--- src/rtl/code_lock_pkg.sv ---
// Shared types and constants for the serial code lock.
// State encoding is visible on the state output port, so the values here are fixed.
package code_lock_pkg;

    localparam int STATE_W = 2;
    localparam int FAIL_W  = 4;
    localparam int TIMER_W = 16;

    localparam logic [FAIL_W-1:0] FAIL_SAT = 4'd15;

    typedef enum logic [STATE_W-1:0] {
        LOCKED   = 2'd0,
        UNLOCKED = 2'd1,
        LOCKOUT  = 2'd2
    } state_t;

    // A keypad bit is valid only when exactly one of the two bit lines is high.
    function automatic logic bit_valid(input logic zero, input logic one);
        return zero ^ one;
    endfunction

endpackage

--- src/rtl/code_lock_fsm_lockout_timer.sv ---
// Down-counter that holds the lock in LOCKOUT for a fixed number of cycles.
// done pulses combinationally on the cycle whose edge brings the count to zero.
module lockout_timer
    import code_lock_pkg::*;
#(
    parameter int unsigned CYCLES = 16
) (
    input  logic clk,
    input  logic rst_n,
    input  logic load,
    input  logic count,
    output logic done
);

    logic [TIMER_W-1:0] cnt_q;

    always_ff @(posedge clk or negedge rst_n) begin
        if (!rst_n) begin
            cnt_q <= '0;
        end else if (load) begin
            cnt_q <= TIMER_W'(CYCLES);
        end else if (count && (cnt_q != '0)) begin
            cnt_q <= cnt_q - 1'b1;
        end
    end

    assign done = count && (cnt_q == TIMER_W'(1));

endmodule

--- src/rtl/code_lock_fsm.sv ---
// Serial code lock: bits are keyed in one per cycle and compared as a whole entry.
// Lockout after repeated failures exists only when CODE_LOCK_LOCKOUT_EN is defined.
module code_lock_fsm
    import code_lock_pkg::*;
#(
    parameter int unsigned         CODE_LEN       = 5,
    parameter logic [CODE_LEN-1:0] DEFAULT_CODE   = 5'b01011,
    parameter int unsigned         MAX_FAILS      = 3,
    parameter int unsigned         LOCKOUT_CYCLES = 16
) (
    input  logic                          clk,
    input  logic                          rst_n,
    input  logic                          zero,
    input  logic                          one,
    input  logic                          relock,
    input  logic                          prog_en,
    input  logic [CODE_LEN-1:0]           prog_code,
    output logic                          unlocked,
    output logic                          alarm,
    output logic [STATE_W-1:0]            state,
    output logic [$clog2(CODE_LEN+1)-1:0] bit_cnt,
    output logic [FAIL_W-1:0]             fail_cnt
);

    // state    | meaning
    // ---------+-----------------------------------------------------
    // LOCKED   | collecting bits; full entry compared on the last bit
    // UNLOCKED | bits ignored; code may be reprogrammed; relock exits
    // LOCKOUT  | all inputs ignored until the lockout timer expires

    localparam int BW = $clog2(CODE_LEN + 1);

    if (CODE_LEN < 2 || CODE_LEN > 16) begin : g_bad_code_len
        $error("CODE_LEN must be in 2..16");
    end
    if (MAX_FAILS < 1 || MAX_FAILS > 15) begin : g_bad_max_fails
        $error("MAX_FAILS must be in 1..15");
    end
    if (LOCKOUT_CYCLES < 1 || LOCKOUT_CYCLES > 65535) begin : g_bad_lockout
        $error("LOCKOUT_CYCLES must be in 1..65535");
    end

    state_t                state_q, state_d;
    logic [BW-1:0]         bit_cnt_q, bit_cnt_d;
    logic [FAIL_W-1:0]     fail_q, fail_d;
    logic [CODE_LEN-1:0]   entry_q, entry_d;
    logic [CODE_LEN-1:0]   code_q, code_d;
    logic                  unlocked_q;
    logic                  alarm_q;

    logic                  in_valid;
    logic                  last_bit;
    logic [CODE_LEN-1:0]   full_entry;
    logic [FAIL_W-1:0]     fail_inc;

`ifdef CODE_LOCK_LOCKOUT_EN
    logic timer_load;
    logic timer_done;

    lockout_timer #(
        .CYCLES (LOCKOUT_CYCLES)
    ) u_lockout_timer (
        .clk   (clk),
        .rst_n (rst_n),
        .load  (timer_load),
        .count (state_q == LOCKOUT),
        .done  (timer_done)
    );
`endif

    assign in_valid   = bit_valid(zero, one);
    assign last_bit   = (bit_cnt_q == BW'(CODE_LEN - 1));
    assign full_entry = {entry_q[CODE_LEN-2:0], one};
    assign fail_inc   = (fail_q == FAIL_SAT) ? fail_q : fail_q + 1'b1;

    always_comb begin
        state_d   = state_q;
        bit_cnt_d = bit_cnt_q;
        fail_d    = fail_q;
        entry_d   = entry_q;
        code_d    = code_q;
`ifdef CODE_LOCK_LOCKOUT_EN
        timer_load = 1'b0;
`endif
        case (state_q)
            LOCKED: begin
                // relock wins over a simultaneous bit: the attempt is abandoned, not failed
                if (relock) begin
                    bit_cnt_d = '0;
                end else if (in_valid) begin
                    entry_d = full_entry;
                    if (last_bit) begin
                        bit_cnt_d = '0;
                        if (full_entry == code_q) begin
                            state_d = UNLOCKED;
                            fail_d  = '0;
                        end else begin
                            fail_d = fail_inc;
`ifdef CODE_LOCK_LOCKOUT_EN
                            if (fail_inc == FAIL_W'(MAX_FAILS)) begin
                                state_d    = LOCKOUT;
                                timer_load = 1'b1;
                            end
`endif
                        end
                    end else begin
                        bit_cnt_d = bit_cnt_q + 1'b1;
                    end
                end
            end
            UNLOCKED: begin
                if (prog_en) begin
                    code_d = prog_code;
                end
                if (relock) begin
                    state_d   = LOCKED;
                    bit_cnt_d = '0;
                end
            end
            LOCKOUT: begin
`ifdef CODE_LOCK_LOCKOUT_EN
                if (timer_done) begin
                    state_d   = LOCKED;
                    fail_d    = '0;
                    bit_cnt_d = '0;
                end
`else
                state_d = LOCKED;
`endif
            end
            default: begin
                state_d   = LOCKED;
                bit_cnt_d = '0;
            end
        endcase
    end

    always_ff @(posedge clk or negedge rst_n) begin
        if (!rst_n) begin
            state_q    <= LOCKED;
            bit_cnt_q  <= '0;
            fail_q     <= '0;
            entry_q    <= '0;
            code_q     <= DEFAULT_CODE;
            unlocked_q <= 1'b0;
            alarm_q    <= 1'b0;
        end else begin
            state_q    <= state_d;
            bit_cnt_q  <= bit_cnt_d;
            fail_q     <= fail_d;
            entry_q    <= entry_d;
            code_q     <= code_d;
            unlocked_q <= (state_d == UNLOCKED);
            alarm_q    <= (state_d == LOCKOUT);
        end
    end

    assign state    = state_q;
    assign unlocked = unlocked_q;
    assign bit_cnt  = bit_cnt_q;
    assign fail_cnt = fail_q;
`ifdef CODE_LOCK_LOCKOUT_EN
    assign alarm    = alarm_q;
`else
    assign alarm    = 1'b0;
`endif

endmodule
--- config.mk ---
export PLATFORM = asap7
export DESIGN_NAME = code_lock_fsm
export DESIGN_NICKNAME = d
export VERILOG_FILES = /design/src/rtl/code_lock_pkg.sv /design/src/rtl/code_lock_fsm_lockout_timer.sv /design/src/rtl/code_lock_fsm.sv
export SDC_FILE = /design/constraint.sdc
export NUM_CORES = 1
export LEC_CHECK = 0
export ABC_AREA = 1
export BUFFER_PORTS_ARGS = -buffer_cell BUFx2_ASAP7_75t_R
export CAP_MARGIN = 5
export CORE_AREA = 1 1 6.9 7.1
export CORNER = BC
export DETAILED_ROUTE_END_ITERATION = 8
export DIE_AREA = 0 0 7.9 8.1
export PLACE_DENSITY_LB_ADDON = 0.12
export SKIP_LAST_GASP = 1
export SYNTH_ARGS = -nofsm -noshare
export SYNTH_HDL_FRONTEND = slang
export SYNTH_SLANG_ARGS = --single-unit
--- constraint.sdc ---
# times in ps, capacitances in fF
create_clock -name clk -period 282 [get_ports clk]
set_clock_uncertainty 5 [all_clocks]
set_input_delay 56.4 -clock clk [delete_from_list [all_inputs] [get_ports clk]]
set_output_delay 56.4 -clock clk [all_outputs]
set_load 2 [all_outputs]
Word level (Yosys, flattened, before mapping)
Index checks and enable logic that the tools add are counted.
- output and inout port bits: 11
- logic and storage cells: 38
- bits in registers: 19
- reductions and logical operators: 5
- equal/unequal tests: 9
- bitwise operators: 3
- add/sub/neg operators: 2
- muxes and demuxes: 13
- operator list (cell ; count):
    $mux W3 ; 4
    $mux W2 ; 5
    $pmux W3 S3 ; 1
    $mux W4 ; 2
    $reduce_and A3 Y1 ; 2
    $eq A5 B5 Y1 ; 1
    $reduce_and A5 Y1 ; 1
    $add A4 B1 Y4 const B ; 1
    $eq A2 B1 Y1 const B ; 2
    $eq A4 B4 Y1 const B ; 1
    $pmux W2 S2 ; 1
    $add A3 B1 Y3 const B ; 1
    $eq A3 B3 Y1 const B ; 1
    $ne A3 B3 Y1 const B ; 1
    $eq A2 B2 Y1 const B ; 1
    $logic_not A2 Y1 ; 1
    $ne A2 B1 Y1 const B ; 1
    $ne A2 B2 Y1 const B ; 1
    $not A1 Y1 ; 2
    $reduce_and A2 Y1 ; 1
    $xor A1 B1 Y1 ; 1

Depth between registers and ports, before layout
Gate-level depths: netlist of the first run.
- word-level depth: 7
- gate-level depth with buffers: 7
- depth with buffers taken out: 7

Worst setup path before layout of the first run
Ideal clock, no wire load.
- kind: input -> register
- start point: in zero
- end point: reg unlocked_q, in the netlist unlocked
- stages: 5
- arrival time: 155.0 ps
- setup time: 14.6 ps
- required time: 262.4 ps
- setup slack: 107.3 ps
- path through: XOR2x2 -> NAND2x2 -> NOR2x2 -> AND3x2 -> AO21x2
- word-level cells in the longest chain between the ends: 5
- RTL lines (item ; line ; RTL):
    start, declared ; code_lock_fsm.sv:13 ; input logic zero,
    $xor A1 B1 Y1 ; code_lock_pkg.sv:19 ; return zero ^ one;
    $mux W2 ; code_lock_fsm.sv:90 ; end else if (in_valid) begin
    $mux W2 ; code_lock_fsm.sv:88 ; if (relock) begin
    $pmux W2 S2 ; code_lock_fsm.sv:85 ; case (state_q)
    via state_d[0] ; code_lock_fsm.sv:43 ; state_t state_q, state_d;
    $eq A2 B1 Y1 ; code_lock_fsm.sv:153 ; unlocked_q <= (state_d == UNLOCKED);
    end signal, assigned ; code_lock_fsm.sv:153 ;
    end, declared ; code_lock_fsm.sv:48 ; logic unlocked_q;
The timed path passes the listed nets, and every way through them passes these cells.
A chain may end at the register's enable or synchronous reset.

Worst setup path after layout of the first run
- start point: reg bit_cnt_q[0], in the netlist bit_cnt[0]
- end point: out bit_cnt[0]
- RTL lines (item ; line ; RTL):
    start, declared ; code_lock_fsm.sv:44 ; logic [BW-1:0] bit_cnt_q, bit_cnt_d;
    start signal, assigned ; code_lock_fsm.sv:149 ; bit_cnt_q <= bit_cnt_d;
    end, declared ; code_lock_fsm.sv:21 ; output logic [$clog2(CODE_LEN+1)-1:0] bit_cnt,
No word-level cell between the ends.

==> flow_summary_export.csv, run 1 <==
group,metric,value,unit
sta,rsz0062_at_grt,"no",
setup_path,r2r_cells,5,
setup_path,rrSetupSlack,111,ps
synthesis,ys_seq_elements,17,
synthesis,syn_inst,102,
setup_path,crit_path_end_kind,"output pin",
placement,dpl-instance-area,18.0,µm²
cells_and_area,area_delta_synth_final,23.6,%
route,wl_per_cell,1.26,µm
sta,fmax,5450,MHz
power_and_ir_drop,p_switching,0.000128,W
sta,worst_pin_slew,66.1,ps
setup_path,critPathLaunchType,"flop",
power_and_ir_drop,pwr-share-comb,46.3,%
setup_path,r2r_end,"unlocked",
route,drtAntennaViolNets,0,
placement,hpwlAfterDp,189,µm
sta,fin_ws,98.6,ps
cells_and_area,fin_area,18.3,µm²
die,row_count,22,
cells_and_area,layout.cells.non_filler,183,
global_route,grt_pass1_wl,397,µm
placement,routabilityCongestion,0.468,
setup_path,r2r_start,"bit_cnt[0]",
die,start_util,42.7,%
cts,cts_inserted_buffers,3,
die,die_area,64.0,µm²
power_and_ir_drop,power_frac_clock,14.7,%
synthesis,synth.area.top_cells,"DFFASRHQNx1, NAND2x1, XOR2x2, OAI21x1, AO21x1",
cells_and_area,n_antenna_cell,0,
cts,cts_resized,0,
power_and_ir_drop,p_int,0.000190,W
synthesis,seq_area_frac_synth,43.6,%
setup_path,crit_end,"bit_cnt[0]",
route,drc,0,
global_route,grt-ovfl-total,0,
route,drt_first_pass_iters,2,
synthesis,synth_top_area_cell,"DFFASRHQNx1",
route,top_layer,"M5",
sta,post-route-period-util,65.1,%
route,wl_m4,17,µm
power_and_ir_drop,netSwitchingFraction,40.2,%
power_and_ir_drop,p_leak,9.36,nW
cells_and_area,drive_gt1_share,36.0,%
cells_and_area,nNetsFinal,151,
sta,tns,0,ps
cts,worstSkewPairLatency,33,ps
synthesis,yosysWarnings,1,
placement,dpl_worst_slack,86.1,ps
synthesis,synth_top_area_share,43.6,%
run,maxCapViolations,0,
cts,clk_path_buf_depth,2,
synthesis,synthDistinctLibCells,24,
setup_path,criticalPathCategory,"flop to output pin",
power_and_ir_drop,irDropWorstVdd,9620,µV
sta,finalMaxSlewViolations,0,
placement,placed_cells,179,
power_and_ir_drop,pwr-share-seq,39.0,%
worst_hold_path,min_path_type,"primary input to async pin",
power_and_ir_drop,cellPowerDensity,17400,nW/µm²
cts,clk_pin_slew,22,ps
cts,cts_tree,"built",
synthesis,avgSynthCellArea,0.145,µm²
run_status,status,"complete, no violations",
cts,cts_hold_buf,0,
cts,cts_root_buffer,"BUFx2",
synthesis,syn-cell-area,14.8,µm²
route,post_drt_via_cell_ratio,5.19,
route,m2Wirelength,87,µm
global_route,grt_pass1_vias,943,
sta,relSlewSlack,79.4,%
setup_path,startpoint,"bit_cnt[0]",
sta,final-hold-violation-count,0,
cts,clkSinkCount,17,
die,io-pin-count,22,
sta,layout_min_cycle_time,183,ps
die,fp.dieH,8.10,µm
global_route,grt_max_degree,18,
cts,cts_setup_buffers,0,
route,via_count,950,
cts,cts-htree-levels,1,
die,die_w,7.90,µm
setup_path,cp_max_fo,4,
sta,setup_violations,0,
route,drt_iter0_drc,10,
setup_path,cp.arrival,122,ps
placement,portBuffers,19,
die,core,34.6,µm²
setup_path,required,221,ps
power_and_ir_drop,total_power,0.000319,W
route,wl,231,µm
route,wl_m3,115,µm
global_route,grtUsageTotal,4.97,%
flip-flops by register name, indices dropped and copies added, names as in the netlist:
signal,count
bit_cnt,3
code_q,5
unlocked,1
fail_cnt,4
entry_q,4
worst max-delay path: stages (launching register included):
cell and delay, ps:
DFFASRHQNx1 54, INVx2 16, BUFx2 18
area by class of cell:
| type | instances | area [µm²] |
|---|---|---|
| sequential | 17 | 6.44 |
| timing repair buffer | 19 | 1.39 |
| fill | 202 | 16.4 |
| inverter | 14 | 0.700 |
| clock buffer | 4 | 0.292 |
| tap | 44 | 1.28 |
| multi-input combinational | 66 | 7.33 |
| tie | 19 | 0.831 |
Yosys cell counts, drive strengths merged:
master and instances:
NAND2 13, AO21 8, DFFASRHQN 17, NAND3 3, TIELO 1, XOR2 6
AND3 3, TIEHI 1, XNOR2 3, NOR2 9, OAI21 7, INV 14
BUF 3, OR3 2, AOI21 5, OR4 1, OA21 6
logic make-up after synthesis:
| kind of cell | after synthesis | share of synthesized area, % |
|---|---|---|
| AND/OR/NAND/NOR | 31 | 21.4 |
| AO/OA/AOI/OAI | 26 | 18.4 |
| flip-flops | 17 | 43.6 |
| buffers and inverters | 17 | 6.21 |
| XOR/XNOR | 9 | 9.76 |
| other | 2 | 0.592 |
stage by stage:
step | hold WS (ps) | util [%]
2_1_floorplan | 25.6 | -
3_3_place_gp | 38.1 | 51.9
3_5_place_dp | 37.9 | 51.9
4_1_cts | 22.1 | 52.7
5_1_grt | 20.9 | 52.7
6_report | 21.9 | 52.7
worst min-delay path by stage:
stage	startpoint	end	slack, ps	cells past startpoint
floorplan	rst_n	code_q[0]	26	0
global placement	entry_q[1]	entry_q[2]	38	1
detailed placement	entry_q[1]	entry_q[2]	38	1
CTS	rst_n	fail_cnt[2]	22	1
global route	rst_n	fail_cnt[2]	21	1
finish	rst_n	fail_cnt[2]	22	1
cell usage in the layout, fill, tap and decap left out, types with 2 or more instances in the layout:
| master | count |
|---|---|
| NAND3x1 | 3 |
| NOR2x2 | 2 |
| TIEHIx1 | 17 |
| NOR2x1 | 7 |
| BUFx2 | 23 |
| NAND2x1 | 12 |
| XOR2x2 | 6 |
| AOI21x1 | 5 |
| OA21x2 | 6 |
| AO21x1 | 7 |
| INVx2 | 4 |
| TIELOx1 | 2 |
| INVx1 | 9 |
| OAI21x1 | 7 |
| DFFASRHQNx1 | 17 |
| AND3x1 | 2 |
| XNOR2x2 | 3 |
power groups by stage:
stage	combinational, W	sequential [W]	clock, W
2_1_floorplan	0.000123	0.000125	0
3_3_place_gp	0.000148	0.000127	0
3_5_place_dp	0.000148	0.000127	0
4_1_cts	0.000149	0.000125	0.0000483
5_1_grt	0.000155	0.000126	0.0000508
6_report	0.000147	0.000124	0.0000470
metal layers:
metal,track usage [%],vias to the layer above
M3,9.77,39
M1,-,377
M2,10.2,519
M6,0,0
M5,2.37,0
M7,0,-
M4,2.09,15
No activity file was read; power rests on OpenSTA's default activity.
==> inputs of run 2 (changes only) <==
==> constraint.sdc (replaced) <==
# times in ps, capacitances in fF
create_clock -name clk -period 160 [get_ports clk]
set_clock_uncertainty 5 [all_clocks]
set_input_delay 32 -clock clk [delete_from_list [all_inputs] [get_ports clk]]
set_output_delay 32 -clock clk [all_outputs]
set_load 2 [all_outputs]
==> flow_summary_export.csv, run 2 (synthesis results as in run 1) <==
group,metric,value,unit
global_route,grtUsagem4,1.95,%
cells_and_area,n_antenna_cell,0,
cts,cts_root_buffer,"BUFx2",
run_status,status,"complete, no violations",
die,die_w,7.90,µm
global_route,gr-max-usage-layer,"M2",
setup_path,required,123,ps
placement,hpwlAfterDp,210,µm
placement,placed_cells,199,
power_and_ir_drop,cellPowerDensity,33900,nW/µm²
global_route,grtUsageTotal,5.52,%
placement,routabilityCongestion,0.486,
cts,cts_tree,"built",
route,via_count,1074,
setup_path,crit_path_end_kind,"output pin",
worst_hold_path,min_path_type,"primary input to flop",
setup_path,criticalPathCategory,"flop to output pin",
global_route,grt_pass1_wl,444,µm
route,drc,0,
route,drtAntennaViolNets,0,
route,wl,266,µm
route,wl_per_cell,1.24,µm
cells_and_area,mostFrequentLayoutCells,"BUFx3, BUFx2, DFFASRHQNx1, TIEHIx1, NAND2x1",
cts,cts_inserted_buffers,3,
sta,relSlewSlack,79.1,%
route,drt_iter0_drc,34,
setup_path,critPathLaunchType,"flop",
sta,setup_violations,0,
die,die_area,64.0,µm²
cells_and_area,drive_gt1_share,50.9,%
cts,cts-htree-levels,1,
global_route,grt_pass1_vias,1035,
cells_and_area,nNetsFinal,183,
sta,worst_pin_slew,66.8,ps
sta,fmax,6380,MHz
cts,clkSinkCount,17,
cts,worstSkewPairLatency,33,ps
die,core,34.6,µm²
cells_and_area,final_common_cell,"BUFx3",
global_route,grt-ovfl-total,0,
die,row_count,22,
run,maxCapViolations,0,
sta,final-hold-violation-count,0,
cells_and_area,top_register,"code_q",
power_and_ir_drop,p_leak,12.8,nW
setup_path,cp.arrival,120,ps
global_route,m3_usage,11.1,%
cts,clk_path_buf_depth,2,
cts,clk_pin_slew,23,ps
power_and_ir_drop,irDropWorstVdd,23100,µV
cells_and_area,layout.cells.non_filler,215,
cells_and_area,area_delta_synth_final,46.8,%
sta,layout_min_cycle_time,157,ps
sta,rsz0062_at_grt,"yes",
sta,fin_hold_ws,5.25,ps
global_route,grtUsagem2,12.0,%
setup_path,cp_max_fo,2,
global_route,grt_max_degree,18,
die,fp.dieH,8.10,µm
cells_and_area,largest_register_ff_count,5,
route,drt_first_pass_iters,2,
die,io-pin-count,22,
sta,post-route-period-util,97.9,%
route,post_drt_via_cell_ratio,5.00,
sta,finalMaxSlewViolations,0,
die,start_util,42.7,%
placement,portBuffers,19,
==> run 2: cell count changes in the layout (fill, tap and decap cells not counted), sizes merged <==
cell / delta
BUF: +32
==> run 2: through the flow <==
| step | total power, W | setup WS [ps] | instance area, µm² | util [%] | setup TNS, ps |
|---|---|---|---|---|---|
| 2_1_floorplan | 0.000436 | -3.74 | 15.6 | - | -9.71 |
| 3_3_place_gp | 0.000543 | 2.74 | 19.8 | 57.2 | 0 |
| 3_5_place_dp | 0.000548 | 1.39 | 19.8 | 57.2 | 0 |
| 4_1_cts | 0.000695 | -2.01 | 20.8 | 60.1 | -2.55 |
| 5_1_grt | 0.000763 | -0.417 | 21.7 | 62.7 | -0.881 |
| 6_report | 0.000737 | 3.34 | 21.7 | 62.7 | 0 |
==> run 2: layout make-up <==
type | instances | area, µm²
Tie cell | 19 | 0.831
Fill cell | 209 | 12.9
Clock buffer | 4 | 0.452
Sequential cell | 17 | 6.44
Tap cell | 44 | 1.28
Timing Repair Buffer | 51 | 4.36
Inverter | 14 | 0.714
Multi-Input combinational cell | 66 | 7.63
==> run 2: worst max-delay path, stage by stage (launching register included) <==
cell and delay [ps]:
DFFASRHQNx1 50, INVx2 11, BUFx6f 13, BUFx3 12
==> run 2: routing by layer <==
metal / routed length, µm / up-vias
M1: - / 441
M2: 95 / 568
M3: 140 / 49
M4: 21 / 16
M5: 8 / 0
M6: 0 / 0
M7: 0 / -
==> run 2: final timing paths <==
kind,startpoint,slack [ps],endpoint,cells past startpoint
min reg2reg,fail_cnt[3],44,fail_cnt[3],2
min in group asynchronous,rst_n,8,fail_cnt[2],2
max,fail_cnt[2],3,fail_cnt[2],3
max in group asynchronous,rst_n,107,code_q[1],2
max reg2reg,unlocked,4,fail_cnt[0],6
min,prog_code[1],5,code_q[1],2
==> run 2: report_power, final <==
part	leakage (nW)	total [W]	switching (W)	internal (W)
Clock	0.359	0.000121	0.0000534	0.0000675
Combinational	10.4	0.000409	0.000183	0.000226
Sequential	2.00	0.000207	0.0000273	0.000180
==> run 2: what timing repair did <==
item	in CTS	in global routing
pin swaps	1	8
endpoints found under the setup margin	8	9
gates resized for setup	4	7
setup buffers	4	8
hold buffers	1	0
cloned	0	0
endpoints found under the hold margin	14	0
==> inputs of run 3 (changes only) <==
--- a/config.mk
+++ b/config.mk
@@ -12,6 +12,7 @@
 export CORNER = BC
 export DETAILED_ROUTE_END_ITERATION = 8
 export DIE_AREA = 0 0 7.9 8.1
+export HOLD_SLACK_MARGIN = 8.0
 export PLACE_DENSITY_LB_ADDON = 0.12
 export SKIP_LAST_GASP = 1
 export SYNTH_ARGS = -nofsm -noshare
==> flow_summary_export.csv, run 3 (synthesis results as in run 1) <==
group,metric,value,unit
sta,relSlewSlack,79.2,%
global_route,m3_usage,11.4,%
setup_path,critPathLaunchType,"flop",
cells_and_area,largest_register_ff_count,5,
sta,setup_violations,0,
setup_path,r2r_end,"fail_cnt[0]",
placement,routabilityCongestion,0.486,
cts,cts-htree-levels,1,
route,drc,0,
die,die_w,7.90,µm
cells_and_area,multiInputGateArea,7.63,µm²
sta,final-hold-violation-count,0,
global_route,grt_max_degree,18,
power_and_ir_drop,cellPowerDensity,33400,nW/µm²
cts,clk_path_buf_depth,2,
setup_path,max_stage_delay,50,ps
die,fp.dieH,8.10,µm
cts,worstSkewPairLatency,33,ps
setup_path,r2r_cells,6,
die,die_area,64.0,µm²
power_and_ir_drop,irDropWorstVdd,23100,µV
route,wl,274,µm
global_route,grtUsageTotal,5.62,%
cts,clk_pin_slew,23,ps
cts,cts_inserted_buffers,3,
cells_and_area,top_register,"code_q",
global_route,grtUsagem2,11.9,%
sta,finalMaxSlewViolations,0,
cells_and_area,final_core_util,63.9,%
global_route,grtUsagem4,2.15,%
setup_path,required,123,ps
worst_hold_path,min_path_type,"primary input to async pin",
cells_and_area,nNetsFinal,189,
cells_and_area,mostFrequentLayoutCells,"BUFx3, BUFx2, DFFASRHQNx1, TIEHIx1, NAND2x1",
die,io-pin-count,22,
cells_and_area,layout.cells.non_filler,221,
global_route,grt_pass1_wl,453,µm
route,drt_first_pass_iters,2,
sta,rsz0062_at_grt,"yes",
setup_path,cp_max_fo,2,
setup_path,cp.arrival,120,ps
run_status,status,"complete, no violations",
cts,cts_root_buffer,"BUFx2",
setup_path,crit_path_end_kind,"output pin",
setup_path,rrSetupSlack,3,ps
placement,portBuffers,19,
route,drt_iter0_drc,39,
cells_and_area,final_common_cell,"BUFx3",
route,drtAntennaViolNets,0,
cells_and_area,area_delta_synth_final,49.8,%
setup_path,r2r_start,"unlocked",
die,core,34.6,µm²
cts,cts_tree,"built",
sta,fmax,6380,MHz
cells_and_area,filler_cell_count,211,
die,row_count,22,
route,via_count,1099,
cells_and_area,regArea,6.44,µm²
setup_path,crit_slowest_cell,"DFFASRHQNx1",
route,wl_per_cell,1.24,µm
sta,layout_min_cycle_time,157,ps
placement,hpwlAfterDp,210,µm
setup_path,criticalPathCategory,"flop to output pin",
global_route,gr-max-usage-layer,"M2",
sta,post-route-period-util,97.9,%
die,start_util,42.7,%
global_route,grt-ovfl-total,0,
sta,worst_pin_slew,66.7,ps
run,maxCapViolations,0,
power_and_ir_drop,p_leak,13.1,nW
setup_path,cp_cell_sequence,"INVx2, BUFx6f, BUFx3",
cells_and_area,drive_gt1_share,52.5,%
route,post_drt_via_cell_ratio,4.97,
placement,placed_cells,199,
cts,clkSinkCount,17,
cells_and_area,n_antenna_cell,0,
global_route,grt_pass1_vias,1064,
[run 3: timing repair]
action | 4_1_cts | 5_1_grt
setup endpoints to repair | 8 | 9
pin swaps | 1 | 8
gates resized for setup | 4 | 7
hold buffers | 7 | 0
setup buffers | 4 | 8
cloned | 0 | 0
hold endpoints to repair | 23 | 0
[run 3: how the worst max path moves through the flow]
stage / from / to / cells after the start
after floorplan: bit_cnt[0] / unlocked / 5
after global placement: one / unlocked / 6
after detailed placement: code_q[2] / fail_cnt[2] / 6
after CTS: code_q[2] / fail_cnt[2] / 6
after global routing: entry_q[1] / fail_cnt[2] / 6
final: fail_cnt[2] / fail_cnt[2] / 3
[run 3: critical path: cells and delay by family (launching register included)]
kind / cells / cell delay (ps)
buffers and inverters: 3 / 36
flip-flops: 1 / 50
[run 3: final cells by class]
class | instances | area share (%)
tie | 19 | 3.75
sequential | 17 | 29.1
clock buffer | 4 | 2.04
tap | 44 | 5.79
inverter | 14 | 3.23
multi-input combinational | 66 | 34.4
timing repair buffer | 57 | 21.7
[run 3: per-layer routing]
metal | share of wire, % | wire (µm) | up-vias
M6 | 0 | 0 | 0
M3 | 54 | 148 | 50
M2 | 34 | 93 | 580
M1 | - | - | 453
M4 | 8.4 | 23 | 16
M7 | 0 | 0 | -
M5 | 3.3 | 9 | 0
[run 3: through the flow]
step	TNS (ps)	hold slack (ps)	worst slack, ps	area, µm²	power (W)
after detailed placement	0	34.9	1.39	19.8	0.000548
after floorplan	-9.71	1.21	-3.74	15.6	0.000436
after CTS	-2.55	8.58	-2.01	21.2	0.000699
after global routing	-0.917	8.45	-0.417	22.1	0.000766
final	0	7.76	3.38	22.1	0.000740
after global placement	0	34.8	2.74	19.8	0.000543
[run 3: power by group]
part / total [W] / internal, W / switching (W) / leakage (nW)
sequential: 0.000207 / 0.000180 / 0.0000273 / 2.00
clock: 0.000121 / 0.0000675 / 0.0000537 / 0.359
combinational: 0.000412 / 0.000228 / 0.000184 / 10.7
